==> src/rtl/data_memory_ctrl.sv <==
// Word-addressed data memory with byte-lane writes, pipelined reads (latency 1 or 2),
// a post-reset zeroing sweep that gates Ready, and out-of-range access flagging.
module data_memory_ctrl #(
  parameter int unsigned DATA_WIDTH   = 16,
  parameter int unsigned ADDR_WIDTH   = 16,
  parameter int unsigned DEPTH        = 256,
  parameter int unsigned READ_LATENCY = 1
) (
  input  logic                    Clock,
  input  logic                    Reset,
  input  logic [ADDR_WIDTH-1:0]   Adresa,
  input  logic [DATA_WIDTH-1:0]   WriteData,
  input  logic [DATA_WIDTH/8-1:0] ByteEn,
  input  logic                    MemWrite,
  input  logic                    MemRead,
  output logic                    Ready,
  output logic [DATA_WIDTH-1:0]   ReadData,
  output logic                    ReadValid,
  output logic                    AddrError
);

  localparam int unsigned         NB    = DATA_WIDTH / 8;
  localparam int unsigned         IW    = (DEPTH > 1) ? $clog2(DEPTH) : 1;
  localparam logic [ADDR_WIDTH:0] LIMIT = (ADDR_WIDTH + 1)'(DEPTH);
  localparam logic [IW-1:0]       LAST  = IW'(DEPTH - 1);

  typedef enum logic {CLEAR, RUN} state_t;

  state_t                state;
  logic [IW-1:0]         idx;
  logic [DATA_WIDTH-1:0] mem [DEPTH];

  logic                  run, in_range, wr_acc, rd_acc;
  logic [IW-1:0]         aidx;
  logic [DATA_WIDTH-1:0] rd_word;
  logic                  cv, ce;
  logic [DATA_WIDTH-1:0] cd;

  always_comb begin
    run      = (state == RUN);
    in_range = ({1'b0, Adresa} < LIMIT);
    aidx     = Adresa[IW-1:0];
    wr_acc   = run && MemWrite;
    rd_acc   = run && MemRead && !MemWrite;
    rd_word  = in_range ? mem[aidx] : '0;
  end

  // Array has no reset; the sweep zeroes it one word per cycle after reset release.
  always_ff @(posedge Clock) begin
    if (state == CLEAR) begin
      mem[idx] <= '0;
    end else if (wr_acc && in_range) begin
      for (int unsigned i = 0; i < NB; i++) begin
        if (ByteEn[i]) mem[aidx][8*i +: 8] <= WriteData[8*i +: 8];
      end
    end
  end

  generate
    if (READ_LATENCY == 2) begin : g_lat2
      logic                  pv, pe;
      logic [DATA_WIDTH-1:0] pd;

      always_ff @(posedge Clock or negedge Reset) begin
        if (!Reset) begin
          pv <= 1'b0;
          pe <= 1'b0;
          pd <= '0;
        end else begin
          pv <= rd_acc;
          pe <= rd_acc && !in_range;
          pd <= rd_word;
        end
      end

      always_comb begin
        cv = pv;
        ce = pe;
        cd = pd;
      end
    end else begin : g_lat1
      always_comb begin
        cv = rd_acc;
        ce = rd_acc && !in_range;
        cd = rd_word;
      end
    end
  endgenerate

  always_ff @(posedge Clock or negedge Reset) begin
    if (!Reset) begin
      state     <= CLEAR;
      idx       <= '0;
      Ready     <= 1'b0;
      ReadData  <= '0;
      ReadValid <= 1'b0;
      AddrError <= 1'b0;
    end else begin
      if (state == CLEAR) begin
        idx <= idx + 1'b1;
        if (idx == LAST) begin
          state <= RUN;
          Ready <= 1'b1;
        end
      end
      ReadValid <= cv;
      if (cv) ReadData <= cd;
      // With latency 2 a write error can coincide with a delayed read error.
      AddrError <= ce || (wr_acc && !in_range);
    end
  end

endmodule

==> config.mk <==
export PLATFORM = ihp-sg13g2
export DESIGN_NAME = data_memory_ctrl
export DESIGN_NICKNAME = d
export VERILOG_FILES = /design/src/rtl/data_memory_ctrl.sv
export SDC_FILE = /design/constraint.sdc
export NUM_CORES = 2
export LEC_CHECK = 0
export ABC_CLOCK_PERIOD_IN_PS = 2300
export BUFFER_PORTS_ARGS = -buffer_cell sg13g2_buf_1
export CORE_MARGIN = 20
export CORE_UTILIZATION = 35
export CTS_CLUSTER_DIAMETER = 100
export CTS_CLUSTER_SIZE = 6
export DETAILED_ROUTE_END_ITERATION = 16
export SYNTH_ARGS = -nofsm -noshare
export SYNTH_HDL_FRONTEND = slang
export SYNTH_SLANG_ARGS = --single-unit
==> constraint.sdc <==
create_clock -name Clock -period 2.3 [get_ports Clock]
set_clock_uncertainty 0.15 [all_clocks]
set_input_delay 0.23 -clock Clock [delete_from_list [all_inputs] [get_ports Clock]]
set_output_delay 0.23 -clock Clock [all_outputs]
set_load 0.02 [all_outputs]
==> flow_metrics.py <==
metrics = {
    "die": {
        "dieHeight_mm": 1.06,
        "start_util_pct": 35.2,
        "io_pins": 57,
        "fp.dieArea_um2": 1130000,
        "die_width_mm": 1.06,
        "coreArea_um2": 1040000,
        "fp-row-count": 269,
        "n_tap_cell": 0,
    },
    "critical_path": {
        "r2r-start": "run$_DFF_PN0_",
        "worstSetupStartpoint": "Adresa[1]",
        "cp-start-kind": "input pin",
        "cp_data_required_time_ps": 2590,
        "crit_fanout": 8,
        "worst_setup_path_end_kind": "flip-flop",
        "worstSetupPathType": "in2reg",
        "crit_arrival_ps": 2770,
    },
    "timing": {
        "worst_pin_slew_ps": 707,
        "drv_fanout": 7,
        "finalCritPeriodShare_pct": 108,
        "setup_tns_ps": -510,
        "maxSlewHeadroom_pct": 71.8,
        "period_needed_ps": 2470,
        "timing_hold_violations_final": 0,
        "timing.hold.ws_ps": 134,
        "max_freq_mhz": 404,
        "rsz0062_at_grt": "yes",
        "setup_violations": 8,
        "slew_violations": 0,
        "setup_ws_ps": -174,
    },
    "logic_synthesis": {
        "synth_area_um2": 365000,
        "synth_commonest_cells": "4124 x dfrbpq_1, 4072 x mux2_1, 978 x mux4_1",
        "netlist.area_leader.share_pct": 55.3,
        "synth.yosys.seq_area_share_pct": 55.3,
        "synth_ff_type": "dfrbpq_1",
        "synth_most_common_cell": "dfrbpq_1",
        "yosys.area.top_type": "dfrbpq_1",
        "synth-seq-cells": 4124,
        "yosys-top-cells-area": "dfrbpq_1 55%, mux2_1 20%, mux4_1 10%",
        "yosysWarnings": 1,
        "syn_area_per_cell_um2": 28.2,
        "netlist_instances": 12961,
        "synth_cell_types": 42,
    },
    "cells_and_area": {
        "area_growth_pct": 26.5,
        "stdcell_count": 19836,
        "nets": 19797,
        "multi_input_area_um2": 135000,
        "drive_gt1_share_pct": 20.2,
        "regArea_um2": 202000,
        "nFillCells": 56679,
    },
    "pwr": {
        "vdd_drop_max_uv": 13300,
        "seq_power_share_pct": 51.4,
        "clockPowerShare_pct": 45.4,
        "p_per_area_nw_per_um2": 409,
        "p_leak_uw": 40.1,
        "power.switching_uw": 29100,
        "switching_share_pct": 15.4,
        "internal_power_uw": 160000,
        "comb_power_share_pct": 3.1,
    },
    "place": {
        "post-place-cells": 18764,
        "port_buffers": 56,
        "hpwlAfterDp_mm": 679,
        "gp_congestion": 0.476,
    },
    "clock_tree": {
        "cts_tree": "done",
        "clock-sinks": 4124,
        "clock_latency_ps": 600,
        "cts-root-buf": "buf_16",
        "cts_htree_levels": 7,
        "cts-buffers-inserted": 890,
        "clk_pin_slew_worst_paths_ps": 20,
        "clockBufferDepth": 5,
    },
    "route": {
        "drc": 0,
        "dr.pass1.iters": 5,
        "routed_wl_mm": 882,
        "postRouteAntennaNets": 0,
        "vias_per_cell": 6.18,
        "wire_per_inst_um": 44.5,
        "drt_iter0_drc": 6730,
        "vias": 122664,
    },
    "global_route": {
        "grt_max_degree": 17,
        "grt_pass1_vias": 131619,
        "antenna_found_initial": 19,
        "grt.overflow.total": 0,
        "grt_pass1_wl_mm": 1220,
        "grtUsageTotal_pct": 9.77,
    },
    "outcome": {
        "outcome": "complete, but fails checks",
        "violations": "fanout limit, setup timing",
    },
    "job": {
        "maxCapViolCount": 0,
    },
    "hold_path": {
        "hold_start": "Ready$_DFFE_PN0P_",
        "hp-class": "reg2reg",
    },
}
final timing paths:
| kind | end | slack (ps) | depth (start not counted) |
|---|---|---|---|
| hold / removal | Ready$_DFFE_PN0P_ | 130 | 1 |
| hold reg to reg | Ready$_DFFE_PN0P_ | 130 | 1 |
| setup reg to reg | mem[121][1]$_DFFE_PP_ | 50 | 16 |
| min in group asynchronous | AddrError$_DFF_PN0_ | 290 | 1 |
| setup / recovery | ReadData[10]$_DFFE_PN0P_ | -170 | 12 |
| max in group asynchronous | ReadData[2]$_DFFE_PN0P_ | 1430 | 2 |
cell type report:
cell class	instances	area share, %
clock buffers	948	9.29
diodes	13	0.0153
clock inverters	8	0.0130
flip-flops and latches	4124	43.7
tie cells	4096	6.43
multi-input cells	7214	29.3
inverters	29	0.0365
repair buffers	3404	11.2
through the flow:
| stage | utilization [%] | worst slack [ps] | total power (µW) | cell area (µm²) |
|---|---|---|---|---|
| after floorplan | - | 333 | 102000 | 395000 |
| after global placement | 40.2 | -698 | 104000 | 417000 |
| after global routing | 44.5 | -160 | 192000 | 462000 |
| after CTS | 44.4 | -51.3 | 189000 | 461000 |
| final | 44.5 | -174 | 189000 | 462000 |
| after detailed placement | 40.2 | -705 | 104000 | 417000 |
registers in the layout, indices dropped and copies added (netlist names):
signal / flops
AddrError: 1
mem: 4096
run: 1
Ready: 1
idx: 8
ReadValid: 1
ReadData: 16
power groups by stage:
stage               registers (µW)  logic [µW]  clock network [µW]
floorplan                    97900        3660                   0
global placement             97900        5770                   0
detailed placement           97900        5760                   0
CTS                          97200        5790               85800
global route                 97200        6250               88700
finish                       97200        5940               85800
worst max-delay path: stages:
cell	delay, ps
buf_1	370
buf_8	200
buf_4	240
buf_2	230
o21ai_1	280
a22oi_1	190
o21ai_1	100
a221oi_1	350
buf_4	210
a21oi_1	110
buf_2	120
o21ai_1	90
cell families (layout without fill, tap and decap cells):
kind of cell              count (synthesis)  after routing  share of synthesized area [%]
muxes                                  5291           5291                           31.8
DFF                                    4124           4124                           55.3
and+or+nand+nor                        1264           1264                           3.34
buffers and inverters                  1622           4389                           7.66
xor gates and xnor gates                  8              8                         0.0318
AOI/OAI and AO/OA                       651            651                           1.90
other                                     1           4109                        0.00199
layout by cell type (no fill, tap or decap), drive strengths merged:
cell         Yosys  routed
nor2           574     574
nor4            29      29
a21o            21      21
antennanp        0      13
nand4           40      40
tiehi            1    4096
mux2          4313    4313
a21oi           91      91
and4             5       5
a221oi          95      95
xor2             3       3
dlygate4sd3      0      25
nand2b         125     125
nor2b           28      28
nand3          109     109
o21ai          202     202
or2             21      21
or3              2       2
xnor2            5       5
or4              4       4
and2            51      51
mux4           978     978
buf           1593    4327
inv             29      37
nand3b           5       5
and3             1       1
nor3            41      41
a22oi          242     242
nand2          229     229
dfrbpq        4124    4124
per-layer routing:
metal	routed length, µm	GRT usage [%]	part of all wire, %
Metal2	443000	22.3	50
Metal3	412000	16.9	47
Metal4	24600	0.259	2.8
Metal5	1460	0.0357	0.17
timing repair:
action	CTS	global route
endpoints found under the hold margin	1742	1
hold buffers	24	1
setup buffers	14	64
gates resized for setup	36	65
gates cloned	0	0
pin swaps	22	61
setup endpoints to repair	426	3685
Power figures use the tool's default switching activity.
